This run uses the ASAP7 PDK with modified .lib files. The gates' delay, capacitance and power values were changed, so the results differ from those of the original ASAP7. The other PDK files (.lef, .gds, wire RC) are unchanged.

**src/rtl/core_pkg.sv**
```systemverilog
// Shared definitions for the fetch front end.
//   pc_state_e    : PC generator boot/run state encoding
//   INSTR_STEP_*  : sequential PC increments for 32-bit and 16-bit instructions
//   is_compressed : instruction length decode from the two low opcode bits
package core_pkg;

    typedef enum logic {
        BOOT = 1'b0,
        RUN  = 1'b1
    } pc_state_e;

    localparam int unsigned INSTR_STEP_32 = 4;
    localparam int unsigned INSTR_STEP_16 = 2;

    // RVC: any low opcode pair other than 2'b11 marks a 16-bit instruction.
    function automatic logic is_compressed(input logic [1:0] lo);
        return (lo != 2'b11);
    endfunction

endpackage

```
**src/rtl/pc_next_sel.sv**
```systemverilog
// Next-PC priority mux with alignment check. Purely combinational.
// Priority: trap > redirect > stall > accepted fetch > hold.
// Ports:
//   pc_i             current PC
//   stall_i          hold request
//   redirect_valid_i / redirect_pc_i   branch/jump target
//   trap_valid_i     / trap_pc_i       trap entry / return target
//   fetch_fire_i     fetch accepted this cycle (tie to 1 in a single-cycle core)
//   instr_lo_i       low opcode bits of the instruction at pc_i
//   pc_next_o        selected next PC
//   misalign_o       selected target was misaligned and has been rejected
module pc_next_sel
    import core_pkg::*;
#(
    parameter int unsigned XLEN  = 32,
    parameter bit          C_EXT = 1'b1
) (
    input  logic [XLEN-1:0] pc_i,
    input  logic            stall_i,
    input  logic            redirect_valid_i,
    input  logic [XLEN-1:0] redirect_pc_i,
    input  logic            trap_valid_i,
    input  logic [XLEN-1:0] trap_pc_i,
    input  logic            fetch_fire_i,
    input  logic [1:0]      instr_lo_i,
    output logic [XLEN-1:0] pc_next_o,
    output logic            misalign_o
);

    logic [XLEN-1:0] tgt;
    logic            tgt_vld;
    logic            tgt_bad;
    logic [XLEN-1:0] step;

    // Trap wins over redirect; a dropped redirect is simply not seen.
    always_comb begin
        tgt     = '0;
        tgt_vld = 1'b0;
        if (trap_valid_i) begin
            tgt     = trap_pc_i;
            tgt_vld = 1'b1;
        end else if (redirect_valid_i) begin
            tgt     = redirect_pc_i;
            tgt_vld = 1'b1;
        end
    end

    // Halfword alignment always; word alignment without the C extension.
    assign tgt_bad = tgt[0] | (!C_EXT && tgt[1]);

    assign step = (C_EXT && is_compressed(instr_lo_i)) ? XLEN'(INSTR_STEP_16)
                                                       : XLEN'(INSTR_STEP_32);

    always_comb begin
        pc_next_o  = pc_i;
        misalign_o = 1'b0;
        if (tgt_vld) begin
            if (tgt_bad) misalign_o = 1'b1;
            else         pc_next_o  = tgt;
        end else if (!stall_i && fetch_fire_i) begin
            pc_next_o = pc_i + step;  // wraps modulo 2^XLEN
        end
    end

endmodule

```
**src/rtl/pc_gen.sv**
```systemverilog
// IF-stage fetch program-counter generator.
// One BOOT cycle after reset (no request, redirects ignored), then RUN with a
// continuously valid fetch request. pc_o and misalign_o are registered.
// Ports:
//   clk, rst_n        clock, asynchronous active-low reset
//   stall_i           hold PC
//   redirect_valid_i / redirect_pc_i   branch/jump redirect
//   trap_valid_i     / trap_pc_i       trap / mret redirect (wins over redirect)
//   instr_lo_i        low opcode bits of the instruction fetched at pc_o
//   fetch_valid_o     request valid to IMEM
//   fetch_ready_i     IMEM accepts request
//   pc_o              current fetch PC
//   misalign_o        one-cycle pulse: rejected misaligned target
module pc_gen
    import core_pkg::*;
#(
    parameter int unsigned     XLEN         = 32,
    parameter logic [XLEN-1:0] RESET_VECTOR = 32'h0000_0000,
    parameter bit              C_EXT        = 1'b1
) (
    input  logic            clk,
    input  logic            rst_n,
    input  logic            stall_i,
    input  logic            redirect_valid_i,
    input  logic [XLEN-1:0] redirect_pc_i,
    input  logic            trap_valid_i,
    input  logic [XLEN-1:0] trap_pc_i,
    input  logic [1:0]      instr_lo_i,
    output logic            fetch_valid_o,
    input  logic            fetch_ready_i,
    output logic [XLEN-1:0] pc_o,
    output logic            misalign_o
);

    pc_state_e       state_q, state_d;
    logic [XLEN-1:0] pc_q, pc_d;
    logic            misalign_q, misalign_d;
    logic [XLEN-1:0] sel_pc;
    logic            sel_misalign;

    pc_next_sel #(
        .XLEN  (XLEN),
        .C_EXT (C_EXT)
    ) u_sel (
        .pc_i             (pc_q),
        .stall_i          (stall_i),
        .redirect_valid_i (redirect_valid_i),
        .redirect_pc_i    (redirect_pc_i),
        .trap_valid_i     (trap_valid_i),
        .trap_pc_i        (trap_pc_i),
        .fetch_fire_i     (fetch_valid_o & fetch_ready_i),
        .instr_lo_i       (instr_lo_i),
        .pc_next_o        (sel_pc),
        .misalign_o       (sel_misalign)
    );

    always_ff @(posedge clk or negedge rst_n) begin
        if (!rst_n) begin
            state_q    <= BOOT;
            pc_q       <= RESET_VECTOR;
            misalign_q <= 1'b0;
        end else begin
            state_q    <= state_d;
            pc_q       <= pc_d;
            misalign_q <= misalign_d;
        end
    end

    always_comb begin
        state_d       = state_q;
        pc_d          = pc_q;
        misalign_d    = 1'b0;
        fetch_valid_o = 1'b0;
        unique case (state_q)
            BOOT: begin
                // Redirect/trap inputs are not looked at here.
                state_d = RUN;
            end
            RUN: begin
                fetch_valid_o = 1'b1;
                pc_d          = sel_pc;
                misalign_d    = sel_misalign;
            end
            default: state_d = BOOT;
        endcase
    end

    assign pc_o       = pc_q;
    assign misalign_o = misalign_q;

endmodule

```
**config.mk**
```make
export PLATFORM = asap7
export DESIGN_NAME = pc_gen
export DESIGN_NICKNAME = d
export VERILOG_FILES = /design/src/rtl/core_pkg.sv /design/src/rtl/pc_next_sel.sv /design/src/rtl/pc_gen.sv
export SDC_FILE = /design/constraint.sdc
export NUM_CORES = 1
export LEC_CHECK = 0
export BC_NLDM_LIB_FILES = /design/modified/asap7sc7p5t_AO_RVT_FF_nldm_211120.lib /design/modified/asap7sc7p5t_INVBUF_RVT_FF_nldm_220122.lib /design/modified/asap7sc7p5t_OA_RVT_FF_nldm_211120.lib /design/modified/asap7sc7p5t_SIMPLE_RVT_FF_nldm_211120.lib /design/modified/asap7sc7p5t_SEQ_RVT_FF_nldm_220123.lib
export BUFFER_PORTS_ARGS = -buffer_cell BUFx4_ASAP7_75t_R
export CAP_MARGIN = 10
export CORE_AREA = 1.2 1.2 9.9 10.1
export CORNER = BC
export CTS_CLUSTER_DIAMETER = 40
export DETAILED_ROUTE_END_ITERATION = 8
export DIE_AREA = 0 0 11.1 11.3
export PLACE_DENSITY = 0.86
export SYNTH_ARGS = -nofsm -noshare
export SYNTH_HDL_FRONTEND = slang
export SYNTH_SLANG_ARGS = --single-unit
```
**constraint.sdc**
```tcl
# times in ps, capacitances in fF
create_clock -name clk -period 190 [get_ports clk]
set_input_delay 9.5 -clock clk [delete_from_list [all_inputs] [get_ports clk]]
set_output_delay 9.5 -clock clk [all_outputs]
set_load 0.5 [all_outputs]
```
**asap7_excerpts/config.mk**
```make
# Some lines of asap7/config.mk
# The design's config.mk overrides what is set with ?=.
export DONT_USE_CELLS          = *x1p*_ASAP7* *xp*_ASAP7*
export DONT_USE_CELLS          += SDF* ICG*
export IO_PLACER_H             ?= M4
export IO_PLACER_V             ?= M5
export PLACE_DENSITY ?= 0.60
export MIN_ROUTING_LAYER       ?= M2
export MIN_CLK_ROUTING_LAYER   ?= M4
export MAX_ROUTING_LAYER       ?= M7
```
**asap7_excerpts/tech.lef**
```lef
# Some lines of asap7/lef/asap7_tech_1x_201209.lef
LAYER M2
  TYPE ROUTING ;
  DIRECTION HORIZONTAL ;
  WIDTH 0.018 ;
  PITCH 0.045 0.036 ;
END M2
LAYER M3
  TYPE ROUTING ;
  DIRECTION VERTICAL ;
  PITCH 0.036 ;
  WIDTH 0.018 ;
END M3
LAYER M4
  TYPE ROUTING ;
  DIRECTION HORIZONTAL ;
  PITCH 0.048 ;
  WIDTH 0.024 ;
END M4
LAYER M5
  TYPE ROUTING ;
  DIRECTION VERTICAL ;
  PITCH 0.048 ;
  WIDTH 0.024 ;
END M5
LAYER M6
  TYPE ROUTING ;
  DIRECTION HORIZONTAL ;
  PITCH 0.064 ;
  WIDTH 0.032 ;
END M6
LAYER M7
  TYPE ROUTING ;
  DIRECTION VERTICAL ;
  PITCH 0.064 ;
  WIDTH 0.032 ;
  TYPE ROUTING ;
  DIRECTION VERTICAL ;
END M7
# Some lines of asap7/lef/asap7sc7p5t_28_R_1x_220121a.lef
SITE asap7sc7p5t
  CLASS CORE ;
  SIZE 0.054 BY 0.270 ;
END asap7sc7p5t
```
**asap7_excerpts/setRC.tcl**
```tcl
# Some lines of asap7/setRC.tcl
# Resistance in kohm and capacitance in fF, per um of wire. Final timing uses extracted values instead.
set_layer_rc -layer M2 -resistance 4.62311E-02 -capacitance 1.84542E-01
set_layer_rc -layer M3 -resistance 3.63251E-02 -capacitance 1.53955E-01
set_layer_rc -layer M4 -resistance 2.03083E-02 -capacitance 1.89434E-01
set_layer_rc -layer M5 -resistance 1.93005E-02 -capacitance 1.71593E-01
set_layer_rc -layer M6 -resistance 1.18619E-02 -capacitance 1.76146E-01
set_layer_rc -layer M7 -resistance 1.25311E-02 -capacitance 1.47030E-01
set_wire_rc -signal -resistance 3.23151E-02 -capacitance 1.73323E-01
set_wire_rc -clock -resistance 5.13971E-02 -capacitance 1.44549E-01
```
**asap7_excerpts/modified/cells.lib**
```liberty
/* Modified .lib (not the original ASAP7 values) */
/* Excerpt of the modified library that the flow read. It holds, for a selection of cell families,
   the type with the most total area after synthesis of run 1. Some cells of the worst setup path
   after layout of run 1 are included. Some of that path's arcs have their delay table, with only
   the index points near the path's slews and loads. The other tables are samples, cut to their
   first index points. Units and nominal conditions, the same in each file, are given once.
   Everything else is left out. */
/* /design/modified/asap7sc7p5t_AO_RVT_FF_nldm_211120.lib (modified) */
library (asap7sc7p5t_AO_RVT_FF_nldm_211120) {
  delay_model : table_lookup;
  capacitive_load_unit (1,ff);
  leakage_power_unit : "1pW";
  time_unit : "1ps";
  voltage_unit : "1V";
  nom_voltage : 0.77;
  lu_table_template (delay_template_7x7_x1) {
    variable_1 : input_net_transition;
    variable_2 : total_output_net_capacitance;
  }
  power_lut_template (power_template_7x7_x1) {
    variable_1 : input_transition_time;
    variable_2 : total_output_net_capacitance;
  }
  cell (AOI22x1_ASAP7_75t_R) {
    area : 0.1458;
    leakage_power () {
      value : 255.222;
    }
    pin (Y) {
      direction : output;
      function : "(!A1 * !B1) + (!A1 * !B2) + (!A2 * !B1) + (!A2 * !B2)";
      timing () {
        related_pin : "A1";
        timing_sense : negative_unate;
        timing_type : combinational;
        cell_rise (delay_template_7x7_x1) {
          index_1 ("5, 10");
          index_2 ("0.72, 1.44, 2.88");
          values ( \
            "5.09363, 6.17509, 8.26489", \
            "5.96522, 7.04144, 9.16463" \
          );
        }
      }
      internal_power () {
        related_pin : "B2";
        when : "(!A1 * !A2 * B1)";
        rise_power (power_template_7x7_x1) {
          index_1 ("5, 10");
          index_2 ("0.72, 1.44, 2.88");
          values ( \
            "0.687625, 0.69636, 0.705104", \
            "0.67383, 0.682814, 0.692858" \
          );
        }
      }
    }
    pin (A1) {
      direction : input;
      capacitance : 1.22289;
    }
    pin (A2) {
      direction : input;
      capacitance : 1.36166;
    }
    pin (B1) {
      direction : input;
      capacitance : 1.12525;
    }
    pin (B2) {
      direction : input;
      capacitance : 1.27353;
    }
  }
}
/* /design/modified/asap7sc7p5t_INVBUF_RVT_FF_nldm_220122.lib (modified) */
library (asap7sc7p5t_INVBUF_RVT_FF_nldm_211120) {
  lu_table_template (delay_template_7x7_x1) {
    variable_1 : input_net_transition;
    variable_2 : total_output_net_capacitance;
  }
  power_lut_template (power_template_7x7_x1) {
    variable_1 : input_transition_time;
    variable_2 : total_output_net_capacitance;
  }
  cell (BUFx2_ASAP7_75t_R) {
    area : 0.0729;
    leakage_power () {
      value : 95.6765;
    }
    pin (Y) {
      direction : output;
      function : "A";
    }
    pin (A) {
      direction : input;
      capacitance : 0.496256;
    }
  }
  cell (BUFx3_ASAP7_75t_R) {
    area : 0.08748;
    pin (Y) {
      direction : output;
      function : "A";
      timing () {
        related_pin : "A";
        timing_sense : positive_unate;
        timing_type : combinational;
        cell_fall (delay_template_7x7_x1) {
          index_1 ("20, 40");
          index_2 ("1.44, 2.88, 5.76, 11.52");
          values ( \
            "17.8859, 19.5902, 22.4678, 27.5689", \
            "22.7443, 24.5851, 27.5903, 32.7918" \
          );
        }
      }
    }
    pin (A) {
      direction : input;
      capacitance : 0.596421;
    }
  }
  cell (INVx1_ASAP7_75t_R) {
    area : 0.04374;
    leakage_power () {
      value : 45.6627;
    }
    pin (Y) {
      direction : output;
      function : "!A";
      timing () {
        related_pin : "A";
        timing_sense : negative_unate;
        timing_type : combinational;
        cell_rise (delay_template_7x7_x1) {
          index_1 ("5, 10");
          index_2 ("0.72, 1.44");
          values ( \
            "2.88291, 3.9791", \
            "3.70332, 4.91255" \
          );
        }
      }
      internal_power () {
        related_pin : "A";
        rise_power (power_template_7x7_x1) {
          index_1 ("5, 10");
          index_2 ("0.72, 1.44");
          values ( \
            "0.24666, 0.254037", \
            "0.237491, 0.241931" \
          );
        }
      }
    }
    pin (A) {
      direction : input;
      capacitance : 0.806785;
    }
  }
}
/* /design/modified/asap7sc7p5t_OA_RVT_FF_nldm_211120.lib (modified) */
library (asap7sc7p5t_OA_RVT_FF_nldm_211120) {
  lu_table_template (delay_template_7x7_x1) {
    variable_1 : input_net_transition;
    variable_2 : total_output_net_capacitance;
  }
  cell (OA21x2_ASAP7_75t_R) {
    area : 0.10206;
    leakage_power () {
      value : 162.198;
    }
    pin (Y) {
      direction : output;
      function : "(A1 * B) + (A2 * B)";
      timing () {
        related_pin : "A1";
        timing_sense : positive_unate;
        timing_type : combinational;
        cell_rise (delay_template_7x7_x1) {
          index_1 ("5, 10");
          index_2 ("1.44, 2.88");
          values ( \
            "11.5195, 13.3833", \
            "12.5959, 14.4601" \
          );
        }
      }
    }
    pin (A1) {
      direction : input;
      capacitance : 0.624541;
    }
    pin (A2) {
      direction : input;
      capacitance : 0.654975;
    }
    pin (B) {
      direction : input;
      capacitance : 0.642684;
    }
  }
}
/* /design/modified/asap7sc7p5t_SIMPLE_RVT_FF_nldm_211120.lib (modified) */
library (asap7sc7p5t_SIMPLE_RVT_FF_nldm_250407) {
  lu_table_template (delay_template_7x7) {
    variable_1 : input_net_transition;
    variable_2 : total_output_net_capacitance;
  }
  cell (AND2x2_ASAP7_75t_R) {
    area : 0.08748;
    cell_leakage_power : 171.812;
    leakage_power () {
      value : 171.812;
    }
    pin (Y) {
      direction : output;
      function : "(A * B)";
    }
    pin (A) {
      direction : input;
      capacitance : 0.639046;
    }
    pin (B) {
      direction : input;
      capacitance : 0.652022;
    }
  }
  cell (AND5x1_ASAP7_75t_R) {
    area : 0.11664;
    pin (Y) {
      direction : output;
      function : "(A * B * C * D * E)";
      timing () {
        related_pin : "E";
        timing_sense : positive_unate;
        timing_type : combinational;
        cell_rise (delay_template_7x7) {
          index_1 ("20, 40, 80");
          index_2 ("5.76, 11.52");
          values ( \
            "41.3166, 55.9545", \
            "42.6963, 57.3842", \
            "44.4711, 59.326" \
          );
        }
      }
    }
    pin (A) {
      direction : input;
      capacitance : 0.639333;
    }
    pin (B) {
      direction : input;
      capacitance : 0.588774;
    }
    pin (C) {
      direction : input;
      capacitance : 0.587177;
    }
    pin (D) {
      direction : input;
      capacitance : 0.586814;
    }
    pin (E) {
      direction : input;
      capacitance : 0.633258;
    }
  }
  cell (NAND2x1_ASAP7_75t_R) {
    area : 0.08748;
    cell_leakage_power : 106.613;
    leakage_power () {
      value : 106.613;
    }
    pin (Y) {
      direction : output;
      function : "(!A) + (!B)";
      timing () {
        related_pin : "A";
        timing_sense : negative_unate;
        timing_type : combinational;
        cell_rise (delay_template_7x7) {
          index_1 ("5, 10");
          index_2 ("0.72, 1.44");
          values ( \
            "6.4366, 8.09848", \
            "7.797, 9.46881" \
          );
        }
      }
    }
    pin (A) {
      direction : input;
      capacitance : 1.18688;
    }
    pin (B) {
      direction : input;
      capacitance : 1.1886;
    }
  }
  cell (NOR3x1_ASAP7_75t_R) {
    area : 0.16038;
    cell_leakage_power : 51.3959;
    leakage_power () {
      value : 51.3959;
    }
    pin (Y) {
      direction : output;
      function : "(!A * !B * !C)";
      timing () {
        related_pin : "B";
        timing_sense : negative_unate;
        timing_type : combinational;
        cell_rise (delay_template_7x7) {
          index_1 ("5, 10, 20");
          index_2 ("1.44, 2.88, 5.76");
          values ( \
            "8.70776, 11.9682, 18.4233", \
            "9.8114, 13.0882, 19.5542", \
            "11.5052, 15.1239, 21.6319" \
          );
        }
      }
    }
    pin (A) {
      direction : input;
      capacitance : 1.42088;
    }
    pin (B) {
      direction : input;
      capacitance : 1.38253;
    }
    pin (C) {
      direction : input;
      capacitance : 1.34363;
    }
  }
  cell (OR3x1_ASAP7_75t_R) {
    area : 0.08748;
    cell_leakage_power : 94.6487;
    leakage_power () {
      value : 94.6487;
    }
    pin (Y) {
      direction : output;
      function : "(A) + (B) + (C)";
    }
    pin (A) {
      direction : input;
      capacitance : 0.575252;
    }
    pin (B) {
      direction : input;
      capacitance : 0.539605;
    }
    pin (C) {
      direction : input;
      capacitance : 0.568716;
    }
  }
  cell (OR4x1_ASAP7_75t_R) {
    area : 0.10206;
    pin (Y) {
      direction : output;
      function : "(A) + (B) + (C) + (D)";
      timing () {
        related_pin : "D";
        timing_sense : positive_unate;
        timing_type : combinational;
        cell_fall (delay_template_7x7) {
          index_1 ("10, 20, 40");
          index_2 ("1.44, 2.88, 5.76");
          values ( \
            "27.1076, 31.4805, 38.8488", \
            "28.5158, 32.8884, 40.2433", \
            "30.7829, 35.2186, 42.6363" \
          );
        }
      }
    }
    pin (A) {
      direction : input;
      capacitance : 0.578098;
    }
    pin (B) {
      direction : input;
      capacitance : 0.540008;
    }
    pin (C) {
      direction : input;
      capacitance : 0.538854;
    }
    pin (D) {
      direction : input;
      capacitance : 0.55479;
    }
  }
  cell (OR5x2_ASAP7_75t_R) {
    area : 0.13122;
    pin (Y) {
      direction : output;
      function : "(A) + (B) + (C) + (D) + (E)";
      timing () {
        related_pin : "E";
        timing_sense : positive_unate;
        timing_type : combinational;
        cell_fall (delay_template_7x7) {
          index_1 ("10, 20, 40");
          index_2 ("5.76, 11.52");
          values ( \
            "45.5062, 54.1029", \
            "46.8489, 55.4441", \
            "49.1236, 57.723" \
          );
        }
      }
    }
    pin (A) {
      direction : input;
      capacitance : 0.499191;
    }
    pin (B) {
      direction : input;
      capacitance : 0.459838;
    }
    pin (C) {
      direction : input;
      capacitance : 0.458088;
    }
    pin (D) {
      direction : input;
      capacitance : 0.457978;
    }
    pin (E) {
      direction : input;
      capacitance : 0.494915;
    }
  }
  cell (TIEHIx1_ASAP7_75t_R) {
    area : 0.04374;
    cell_leakage_power : 1.21943;
    leakage_power () {
      value : 1.21943;
    }
    pin (H) {
      direction : output;
      function : "1";
    }
  }
}
/* /design/modified/asap7sc7p5t_SEQ_RVT_FF_nldm_220123.lib (modified) */
library (asap7sc7p5t_SEQ_RVT_FF_nldm_220123) {
  lu_table_template (delay_template_7x7) {
    variable_1 : input_net_transition;
    variable_2 : total_output_net_capacitance;
  }
  power_lut_template (passive_power_template_7x1) {
    variable_1 : input_transition_time;
  }
  cell (DFFASRHQNx1_ASAP7_75t_R) {
    area : 0.37908;
    leakage_power () {
      value : 387.062;
    }
    pin (QN) {
      direction : output;
      function : "IQN";
      timing () {
        related_pin : "CLK";
        timing_sense : non_unate;
        timing_type : rising_edge;
        cell_fall (delay_template_7x7) {
          index_1 ("20, 40");
          index_2 ("0.72, 1.44");
          values ( \
            "24.1055, 26.4166", \
            "26.5541, 28.8632" \
          );
        }
      }
    }
    pin (CLK) {
      direction : input;
      capacitance : 0.422648;
      internal_power () {
        when : "(!D * !RESETN * !SETN * !QN)";
        rise_power (passive_power_template_7x1) {
          index_1 ("5, 10, 20");
          values ( \
            "0.50844, 0.501083, 0.493957" \
          );
        }
      }
    }
    pin (D) {
      direction : input;
      capacitance : 0.52368;
    }
    pin (RESETN) {
      direction : input;
      capacitance : 0.674444;
    }
    pin (SETN) {
      direction : input;
      capacitance : 0.978146;
    }
    ff (IQN,IQNN) {
      clear : "!SETN";
      clocked_on : "CLK";
      next_state : "!D";
      preset : "!RESETN";
    }
  }
}
```
# results with the modified .lib
* Cells and area after synthesis of run 1, for the excerpt's cell types
Instances and area:
- DFFASRHQNx1 | number 33, total area 12.510 µm²
- AOI22x1 | number 22, total area 3.208 µm²
- INVx1 | number 37, total area 1.618 µm²
- BUFx2 | number 22, total area 1.604 µm²
- OR3x1 | number 17, total area 1.487 µm²
- OA21x2 | number 13, total area 1.327 µm²
- OR4x1 | number 12, total area 1.225 µm²
- AND2x2 | number 12, total area 1.050 µm²
- NAND2x1 | number 12, total area 1.050 µm²
- NOR3x1 | number 4, total area 0.642 µm²
- AND5x1 | number 2, total area 0.233 µm²
- TIEHIx1 | number 1, total area 0.044 µm²
- other types (23) | number 104, total area 12.437 µm²
- total | number 291, total area 38.433 µm²

* Slew, load and delay along the final worst setup path of run 1
With extracted wires. A load is pins plus wire; the timer also models wire resistance, so a delay can differ from the table's value at that load.
Launch: path kind flip-flop to flip-flop, clock arrival at the launching flip-flop 37.6 ps
Arcs:
- DFFASRHQNx1 | pins CLK to QN, edges rise to fall, input wire delay 0.0 ps, input transition 21.1 ps, load 1.41 fF, arc delay 26.4 ps, arrival at the output 63.9 ps
- OR4x1 | pins D to Y, edges fall to fall, input wire delay 0.1 ps, input transition 11.1 ps, load 1.99 fF, arc delay 28.8 ps, arrival at the output 92.9 ps
- OR5x2 | pins E to Y, edges fall to fall, input wire delay 0.2 ps, input transition 15.7 ps, load 6.47 fF, arc delay 46.5 ps, arrival at the output 139.6 ps
- BUFx3 | pins A to Y, edges fall to fall, input wire delay 2.4 ps, input transition 28.0 ps, load 3.65 fF, arc delay 22.3 ps, arrival at the output 164.3 ps
- NOR3x1 | pins B to Y, edges fall to rise, input wire delay 0.2 ps, input transition 10.9 ps, load 1.54 fF, arc delay 10.2 ps, arrival at the output 174.7 ps
- AND5x1 | pins E to Y, edges rise to rise, input wire delay 0.0 ps, input transition 20.5 ps, load 0.72 fF, arc delay 28.5 ps, arrival at the output 203.3 ps
- OR3x2 | pins C to Y, edges rise to rise, input wire delay 0.1 ps, input transition 11.7 ps, load 0.58 fF, arc delay 12.2 ps, arrival at the output 215.6 ps
End of the path: data arrival time 215.7 ps, required time 219.8 ps, slack 4.1 ps

# results with the modified .lib
==> results.json, run 1 <==
{
  "yosysMostFrequentCell": "INVx1",
  "setup_viol": 0,
  "async_reset_ff_share_pct": 100,
  "finalCritPeriodShare_pct": 97.8,
  "slew_viol_final": 0,
  "setup_ws_ps": 4.09,
  "drive_above_1_share_pct": 49.0,
  "clkSinkCount": 33,
  "dieArea_um2": 125,
  "synth.top_cell.area_share_pct": 32.5,
  "synth_seq_cells": 33,
  "synth_commonest_cells": "INVx1, DFFASRHQNx1, AOI22x1, BUFx2, AO21x1",
  "grt_usage_pct": 10.8,
  "hold-worst-slack_ps": 1.46,
  "synthesis.instances": 291,
  "synthFlopType": "DFFASRHQNx1",
  "post-route-min-period_ps": 186,
  "core_um2": 74.6,
  "cap_violations": 0,
  "grt_pass1_wl_um": 1750,
  "m4WireLength_um": 135,
  "synth_top_cells_by_area": "DFFASRHQNx1, AOI22x1, AO21x1, INVx1, BUFx2",
  "fillers": 376,
  "clock_latency_ps": 38,
  "die_x_um": 11.1,
  "h-tree-depth": 2,
  "achievable-frequency_ghz": 5.38,
  "finalWirelength_um": 1120,
  "grt_pass1_vias": 3778,
  "num-nets-final": 556,
  "ys_seq_area_share_pct": 32.5,
  "crit_path_end_kind": "flop",
  "required_ps": 220,
  "place.gp.congestion": 0.583,
  "rows": 32,
  "fin_tns_setup_ps": 0,
  "cts_tree": "done",
  "grt_max_degree": 36,
  "drt-m2-wl_um": 355,
  "ys_types": 35,
  "pre_cts_ws_ps": 7.22,
  "netlist_area_um2": 38.4,
  "io_buffers": 104,
  "min_path_type": "input pin to flop",
  "total_power_w": 0.00127,
  "vias": 3868,
  "rrSetupSlack_ps": 4,
  "syn_avg_cell_area_um2": 0.132,
  "irDropWorstVdd_mv": 6.14,
  "dieHeight_um": 11.3,
  "rsz0062_at_grt": "false",
  "clockBufferDepth": 2,
  "routed-wl-m3_um": 562,
  "drc_errors": 0,
  "final_cells": 548,
  "powerDensity_nw_per_um2": 22400,
  "crit_arrival_ps": 216,
  "vias_per_cell": 7.06,
  "whs_path_depth": 4,
  "placed_cells": 480,
  "setup.worst_path.start_class": "flop",
  "slew_headroom_pct": 67.3,
  "path_clk_slew_ps": 21,
  "numCtsBuffers": 5,
  "worstPathMaxFanout": 8,
  "ant_nets": 0,
  "worstSetupPathType": "flop to flop",
  "initial_utilization_pct": 51.5,
  "root_buffer": "BUFx2",
  "synth_warnings": 1,
  "top_layer": "M5",
  "reg2reg_depth": 6,
  "dpl.hpwl_um": 784,
  "ios": 106,
  "wl_per_cell_um": 2.04,
  "grt-ovfl-total": 0,
  "leakage_nw": 42.2,
  "fin_skew_ps": 2.68,
  "syn2layout_area_growth_pct": 47.6,
  "yosysTopAreaCell": "DFFASRHQNx1",
  "status": "finished clean",
  "num_antenna_cells": 0,
  "drtIter0Drc": 127,
  "worst_pin_slew_ps": 105,
  "firstDrtPassIters": 4,
  "hold_viol": 0
}
timing repair:
| item | in CTS | in global routing |
|---|---|---|
| setup buffers | 0 | 0 |
| resized for setup | 0 | 1 |
| hold endpoints to repair | 59 | 4 |
| hold buffers | 56 | 5 |
| setup endpoints to repair | 0 | 2 |
registers in the layout, summed over array words and instances, names as in the netlist:
| signal | flops |
|---|---|
| misalign_o | 1 |
| pc_o | 31 |
| state_q | 1 |
per-layer routing:
layer / GRT usage (%) / vias up
M1: - / 1439
M4: 3.82 / 67
M5: 3.49 / 0
M3: 23.3 / 332
M7: 0 / -
M2: 21.6 / 2030
M6: 0 / 0
path summary, 6_finish.rpt:
check                                  start        to
setup / recovery                    pc_o[10]  pc_o[18]
hold reg to reg                     pc_o[30]  pc_o[30]
min in group asynchronous              rst_n  pc_o[27]
max in group asynchronous              rst_n  pc_o[24]
setup reg to reg                    pc_o[10]  pc_o[18]
hold / removal             redirect_pc_i[17]  pc_o[17]
area by class of cell:
type / instances / area [um^2] / area share, %
tap: 64 / 1.87 / 3.29
timing repair buffer: 177 / 16.2 / 28.6
sequential: 33 / 12.5 / 22.1
multi-input combinational: 195 / 22.4 / 39.4
inverter: 37 / 1.62 / 2.85
clock buffer: 7 / 0.612 / 1.08
tie: 35 / 1.53 / 2.70
cell families after synthesis:
kind of cell / count (synthesis) / synth area share [%]
AOI/OAI and AO/OA: 113 / 37.6
buffers and inverters: 61 / 9.07
DFF: 33 / 32.5
other: 2 / 0.228
and+or+nand+nor: 82 / 20.6
metrics by stage:
stage               area, um^2  util [%]
global route              56.7      76.0
global placement          51.7      69.2
CTS                       56.4      75.5
finish                    56.7      76.0
floorplan                 39.9         -
detailed placement        51.7      69.2
placed cells by master, fill, tap and decap left out, types with 6 or more instances in the layout:
cell         count
AND2x2          12
AO21x1          21
AO221x1          8
AO22x1          12
AOI22x1         22
BUFx2           67
BUFx3           10
BUFx4          104
DFFASRHQNx1     33
INVx1           37
NAND2x1         12
OA211x2          8
OA21x2          13
OAI21x1          6
OR2x2            8
OR3x1           17
OR4x1           12
TIEHIx1         34
report_power, final:
| part | total, W | internal, W | switching [W] |
|---|---|---|---|
| sequential | 0.000492 | 0.000424 | 0.0000687 |
| combinational | 0.000588 | 0.000418 | 0.000170 |
| clock | 0.000190 | 0.000114 | 0.0000763 |
| total | 0.00127 | 0.000956 | 0.000315 |
critical path, stage by stage (launching register included):
cell,delay (ps)
DFFASRHQNx1,26
OR4x1,29
OR5x2,47
BUFx3,22
NOR3x1,10
AND5x1,29
OR3x2,12
(Power assumes the default switching activity.)
==> inputs of run 2 (changes only) <==
--- a/config.mk
+++ b/config.mk
@@ -8,12 +8,14 @@
 export BC_NLDM_LIB_FILES = /design/modified/asap7sc7p5t_AO_RVT_FF_nldm_211120.lib /design/modified/asap7sc7p5t_INVBUF_RVT_FF_nldm_220122.lib /design/modified/asap7sc7p5t_OA_RVT_FF_nldm_211120.lib /design/modified/asap7sc7p5t_SIMPLE_RVT_FF_nldm_211120.lib /design/modified/asap7sc7p5t_SEQ_RVT_FF_nldm_220123.lib
 export BUFFER_PORTS_ARGS = -buffer_cell BUFx4_ASAP7_75t_R
 export CAP_MARGIN = 10
-export CORE_AREA = 1.2 1.2 9.9 10.1
+export CORE_AREA = 1.2 1.2 10.7 10.9
 export CORNER = BC
 export CTS_CLUSTER_DIAMETER = 40
 export DETAILED_ROUTE_END_ITERATION = 8
-export DIE_AREA = 0 0 11.1 11.3
-export PLACE_DENSITY = 0.86
+export DIE_AREA = 0 0 11.9 12.1
+export PLACE_DENSITY_LB_ADDON = 0.08
 export SYNTH_ARGS = -nofsm -noshare
 export SYNTH_HDL_FRONTEND = slang
+export SYNTH_HIERARCHICAL = 1
+export SYNTH_MINIMUM_KEEP_SIZE = 0
 export SYNTH_SLANG_ARGS = --single-unit
# results with the modified .lib
==> results.json, run 2 <==
{
  "min_path_type": "input pin to asynchronous set/reset pin",
  "placed_cells": 584,
  "yosysMostFrequentCell": "INVx1",
  "firstDrtPassIters": 4,
  "synth_warnings": 33,
  "routed-wl-m3_um": 567,
  "setup_ws_ps": 8.05,
  "dpl.hpwl_um": 906,
  "synth.top_cell.area_share_pct": 27.4,
  "final_cell_mix": "BUFx4, INVx1, AO21x1",
  "io_buffers": 105,
  "final_cells": 592,
  "yosysTopAreaCell": "DFFASRHQNx1",
  "place.gp.congestion": 0.582,
  "initial_utilization_pct": 52.6,
  "wl_per_cell_um": 2.04,
  "finalCritPeriodShare_pct": 95.8,
  "netlist_area_um2": 47.0,
  "hold_viol": 0,
  "rows": 35,
  "cap_violations": 0,
  "syn_avg_cell_area_um2": 0.122,
  "syn2layout_area_growth_pct": 29.4,
  "drive_above_1_share_pct": 43.7,
  "final_common_cell": "BUFx4",
  "path_common_cell": "AO21x1",
  "crit_arrival_ps": 211,
  "h-tree-depth": 2,
  "grt-ovfl-total": 0,
  "setup_viol": 0,
  "dieArea_um2": 144,
  "ys_seq_area_share_pct": 27.4,
  "synth_commonest_cells": "INVx1, AO21x1, AND2x2",
  "worstPathCellList": "INVx2 -> AND2x2 -> AND4x2 -> BUFx6f -> AND5x1 -> AO32x1 -> AO21x1 -> AO21x1",
  "synth_top_cells_by_area": "DFFASRHQNx1, AO21x1, AO22x1, AND2x2, INVx1",
  "synthesis.instances": 386,
  "setup.worst_path.start_class": "flop",
  "ant_nets": 0,
  "postCtsSetupRepairBufs": 0,
  "m4WireLength_um": 150,
  "async_reset_ff_share_pct": 100,
  "grt_pass1_wl_um": 1960,
  "vias": 4281,
  "required_ps": 219,
  "vias_per_cell": 7.23,
  "num_antenna_cells": 0,
  "slowest_delay_ps": 40,
  "irDropWorstVdd_mv": 5.95,
  "grt_usage_pct": 10.2,
  "ys_types": 35,
  "drt-m2-wl_um": 440,
  "die_x_um": 11.9,
  "leakage_nw": 52.5,
  "slew_headroom_pct": 71.6,
  "worstPathMaxFanout": 13,
  "core_um2": 89.3,
  "crit_path_end_kind": "flop",
  "finalWirelength_um": 1210,
  "clock_latency_ps": 38,
  "post-route-min-period_ps": 182,
  "cts_resized": 0,
  "worst_pin_slew_ps": 91.0,
  "dieHeight_um": 12.1,
  "grt_max_degree": 35,
  "fin_tns_setup_ps": 0,
  "powerDensity_nw_per_um2": 19800,
  "worstSetupPathType": "flop to flop",
  "critPathTopFamily": "simple AND/OR/NAND/NOR gates",
  "pre_cts_ws_ps": 15.2,
  "numCtsBuffers": 5,
  "grt_pass1_vias": 4016,
  "path_clk_slew_ps": 22,
  "root_buffer": "BUFx2",
  "cp_num_buf_inv": 2,
  "rsz0062_at_grt": "false",
  "achievable-frequency_ghz": 5.50,
  "synth_seq_cells": 34,
  "num-nets-final": 594,
  "drtIter0Drc": 115,
  "synthFlopType": "DFFASRHQNx1",
  "clockBufferDepth": 2,
  "status": "finished clean",
  "cpMaxStageDelayCell": "AND4x2",
  "ios": 106,
  "fin_skew_ps": 3.06,
  "clkSinkCount": 34,
  "slew_viol_final": 0,
  "cts_tree": "done",
  "hold-worst-slack_ps": 2.79,
  "drc_errors": 0,
  "largest_reg_flops": 32
}
## run 2: cell types whose count changed in the layout (fill, tap and decap cells not counted), moves of 17 or more
cell     previous run  this run
AOI22x1            22         0
BUFx2              67         8
INVx1              37        54
AO21x1             21        49
AND2x2             12        43
AO22x1             12        29
## run 2: per-stage QoR
step / utilization (%) / cell area [um^2] / total power, W
3_5_place_dp: 67.5 / 60.3 / 0.00105
3_3_place_gp: 67.5 / 60.3 / 0.00104
4_1_cts: 68.1 / 60.8 / 0.00121
2_1_floorplan: - / 48.5 / 0.000812
6_report: 68.1 / 60.8 / 0.00120
5_1_grt: 68.1 / 60.8 / 0.00123
## run 2: final timing paths
path                            cells past startpoint  slack [ps]       end             start
worst max-delay path                                8           8  pc_o[14]           state_q
worst min-delay path                                2           3  pc_o[11]             rst_n
worst max register to register                      8           8  pc_o[14]           state_q
worst min register to register                      3          35   pc_o[0]           pc_o[0]
max in group asynchronous                           2         172   pc_o[0]             rst_n
min in group clk                                    4           3   pc_o[3]  redirect_pc_i[3]
## run 2: logic make-up after synthesis
group / after synthesis / share of synthesized area, %
AOI/OAI and AO/OA: 135 / 32.4
xor gates and xnor gates: 10 / 3.41
buffers and inverters: 87 / 11.4
DFF: 34 / 27.4
other: 1 / 0.0931
and+or+nand+nor: 119 / 25.2
## run 2: timing repair
| item | in CTS | in global routing |
|---|---|---|
| endpoints found under the setup margin | 0 | 0 |
| hold buffers | 1 | 0 |
| endpoints found under the hold margin | 34 | 0 |
## run 2: cell type report
| class | count | area [um^2] |
|---|---|---|
| tap | 70 | 2.04 |
| multi-input combinational | 264 | 28.7 |
| tie | 35 | 1.53 |
| fill | 513 | 28.5 |
| timing repair buffer | 127 | 12.7 |
| sequential | 34 | 12.9 |
| clock buffer | 7 | 0.510 |
| inverter | 55 | 2.42 |
## run 2: metal layers
layer | global-route usage (%) | part of all wire (%) | vias up
M6 | 0 | 0 | 0
M3 | 19.7 | 47 | 330
M7 | 0 | 0 | -
M2 | 24.4 | 36 | 2266
M4 | 3.40 | 12 | 60
M1 | - | - | 1625
M5 | 2.59 | 4.1 | 0
## run 2: power by group
part	switching, W	total [W]	internal, W	leakage (nW)
sequential	0.0000132	0.000407	0.000394	7.79
combinational	0.000221	0.000635	0.000414	44.4
clock	0.0000777	0.000163	0.0000850	0.335
total	0.000312	0.00120	0.000892	52.5
==> inputs of run 3 (changes only) <==
--- a/config.mk
+++ b/config.mk
@@ -8,11 +8,11 @@
 export BC_NLDM_LIB_FILES = /design/modified/asap7sc7p5t_AO_RVT_FF_nldm_211120.lib /design/modified/asap7sc7p5t_INVBUF_RVT_FF_nldm_220122.lib /design/modified/asap7sc7p5t_OA_RVT_FF_nldm_211120.lib /design/modified/asap7sc7p5t_SIMPLE_RVT_FF_nldm_211120.lib /design/modified/asap7sc7p5t_SEQ_RVT_FF_nldm_220123.lib
 export BUFFER_PORTS_ARGS = -buffer_cell BUFx4_ASAP7_75t_R
 export CAP_MARGIN = 10
-export CORE_AREA = 1.2 1.2 10.7 10.9
+export CORE_AREA = 1.2 1.2 10.4 10.6
 export CORNER = BC
 export CTS_CLUSTER_DIAMETER = 40
 export DETAILED_ROUTE_END_ITERATION = 8
-export DIE_AREA = 0 0 11.9 12.1
+export DIE_AREA = 0 0 11.6 11.8
 export PLACE_DENSITY_LB_ADDON = 0.08
 export SYNTH_ARGS = -nofsm -noshare
 export SYNTH_HDL_FRONTEND = slang
==> constraint.sdc (replaced) <==
# times in ps, capacitances in fF
create_clock -name clk -period 230 [get_ports clk]
set_input_delay 11.5 -clock clk [delete_from_list [all_inputs] [get_ports clk]]
set_output_delay 11.5 -clock clk [all_outputs]
set_load 0.5 [all_outputs]
# results with the modified .lib
==> results.json, run 3 (synthesis gave the netlist of run 2 again) <==
{
  "cts_resized": 0,
  "dieHeight_um": 11.8,
  "rsz0062_at_grt": "false",
  "drtIter0Drc": 83,
  "vias_per_cell": 7.41,
  "clockBufferDepth": 2,
  "cts_tree": "done",
  "cpMaxStageDelayCell": "AND4x2",
  "grt_usage_pct": 10.6,
  "achievable-frequency_ghz": 5.10,
  "setup_viol": 0,
  "crit_arrival_ps": 226,
  "num_antenna_cells": 0,
  "cp-startpoint": "pc_o[2]",
  "grt-ovfl-total": 0,
  "rows": 34,
  "final_cell_mix": "BUFx4, INVx1, AO21x1",
  "largest_reg_flops": 32,
  "status": "finished clean",
  "required_ps": 260,
  "worstSetupPathType": "flop to flop",
  "final_common_cell": "BUFx4",
  "fin_tns_setup_ps": 0,
  "hold_viol": 0,
  "worst_pin_slew_ps": 88.8,
  "ios": 106,
  "numCtsBuffers": 5,
  "slew_headroom_pct": 72.2,
  "fin_skew_ps": 4.15,
  "final_area_um2": 59.7,
  "wl_per_cell_um": 2.05,
  "root_buffer": "BUFx2",
  "drive_above_1_share_pct": 42.1,
  "grt_max_degree": 36,
  "routed-wl-m3_um": 579,
  "postCtsSetupRepairBufs": 0,
  "clkSinkCount": 34,
  "cts_hold_buf": 1,
  "setup.worst_path.start_class": "flop",
  "irDropWorstVdd_mv": 4.27,
  "place.gp.congestion": 0.578,
  "path_clk_slew_ps": 26,
  "placed_area_um2": 58.8,
  "rr_startpoint": "pc_o[2]",
  "post-route-min-period_ps": 196,
  "hold-worst-slack_ps": 3.69,
  "crit_path_end_kind": "flop",
  "worstPathMaxFanout": 24,
  "drc_errors": 0,
  "finalWirelength_um": 1180,
  "clock_latency_ps": 40,
  "critPathTopFamily": "simple AND/OR/NAND/NOR gates",
  "io_buffers": 105,
  "holdPathEnd": "pc_o[10]",
  "slowest_delay_ps": 49,
  "fillers": 490,
  "initial_utilization_pct": 56.1,
  "syn2layout_area_growth_pct": 27.0,
  "whs_path_depth": 4,
  "pre_cts_ws_ps": 43.3,
  "m4WireLength_um": 133,
  "rrSetupSlack_ps": 34,
  "num-nets-final": 579,
  "reg2reg_to": "pc_o[23]",
  "worstPathCellList": "INVx1 -> AND3x1 -> AND4x2 -> AND4x1 -> AND4x1 -> OR3x1 -> AO21x2",
  "cp_num_buf_inv": 1,
  "min_path_type": "input pin to flop",
  "slew_viol_final": 0,
  "setup_ws_ps": 34.0,
  "regArea_um2": 12.9,
  "powerDensity_nw_per_um2": 17600,
  "leakage_nw": 51.5,
  "drt-m2-wl_um": 414,
  "finalCritPeriodShare_pct": 85.2,
  "hp-start": "redirect_pc_i[10]",
  "cp.depth": 7,
  "vias": 4269,
  "ant_nets": 0,
  "dieArea_um2": 137,
  "path_common_cell": "AND4x1",
  "die_x_um": 11.6,
  "reg2reg_depth": 7,
  "grt_pass1_wl_um": 1930,
  "core_um2": 83.8,
  "firstDrtPassIters": 4,
  "dpl.hpwl_um": 841,
  "grt_pass1_vias": 4082,
  "h-tree-depth": 2,
  "cap_violations": 0,
  "multi_input_area_um2": 28.7
}
-- run 3: cell types whose count changed in the layout (fill, tap and decap cells not counted), sizes merged --
| cell | delta |
|---|---|
| BUF | -14 |
-- run 3: cell type report --
class | count | area share (%)
clock buffer | 8 | 1.42
tie | 35 | 2.56
sequential | 34 | 21.6
timing repair buffer | 112 | 19.0
multi-input combinational | 264 | 48.1
tap | 68 | 3.32
inverter | 55 | 4.05
-- run 3: tightest hold or removal path, stage by stage --
cell,delay (ps)
BUFx4,16
AO22x1,8
AO221x1,8
AO21x1,7
-- run 3: how the worst max path moves through the flow --
stage,to,slack (ps)
finish,pc_o[23],34
global route,pc_o[23],31
CTS,pc_o[23],40
detailed placement,pc_o[23],43
global placement,pc_o[31],45
floorplan,pc_o[21],48
-- run 3: metal layers --
layer,vias to the layer above,track usage (%),share of wire (%)
M6,0,0,0
M4,60,3.76,11
M1,1596,-,-
M2,2302,23.3,35
M5,0,2.61,4.4
M7,-,0,0
M3,311,22.1,49
-- run 3: report_power, final --
| group | internal (W) | leakage (nW) | switching [W] | total [W] |
|---|---|---|---|---|
| Clock | 0.000145 | 0.706 | 0.0000719 | 0.000217 |
| Combinational | 0.000318 | 43.0 | 0.000179 | 0.000497 |
| Sequential | 0.000325 | 7.79 | 0.0000112 | 0.000336 |
-- run 3: per-stage QoR --
step                util (%)  cells  total power [W]
floorplan                  -    420         0.000671
global placement        70.2    567         0.000835
detailed placement      70.2    567         0.000840
CTS                     71.2    576          0.00105
global route            71.2    576          0.00108
finish                  71.2    576          0.00105
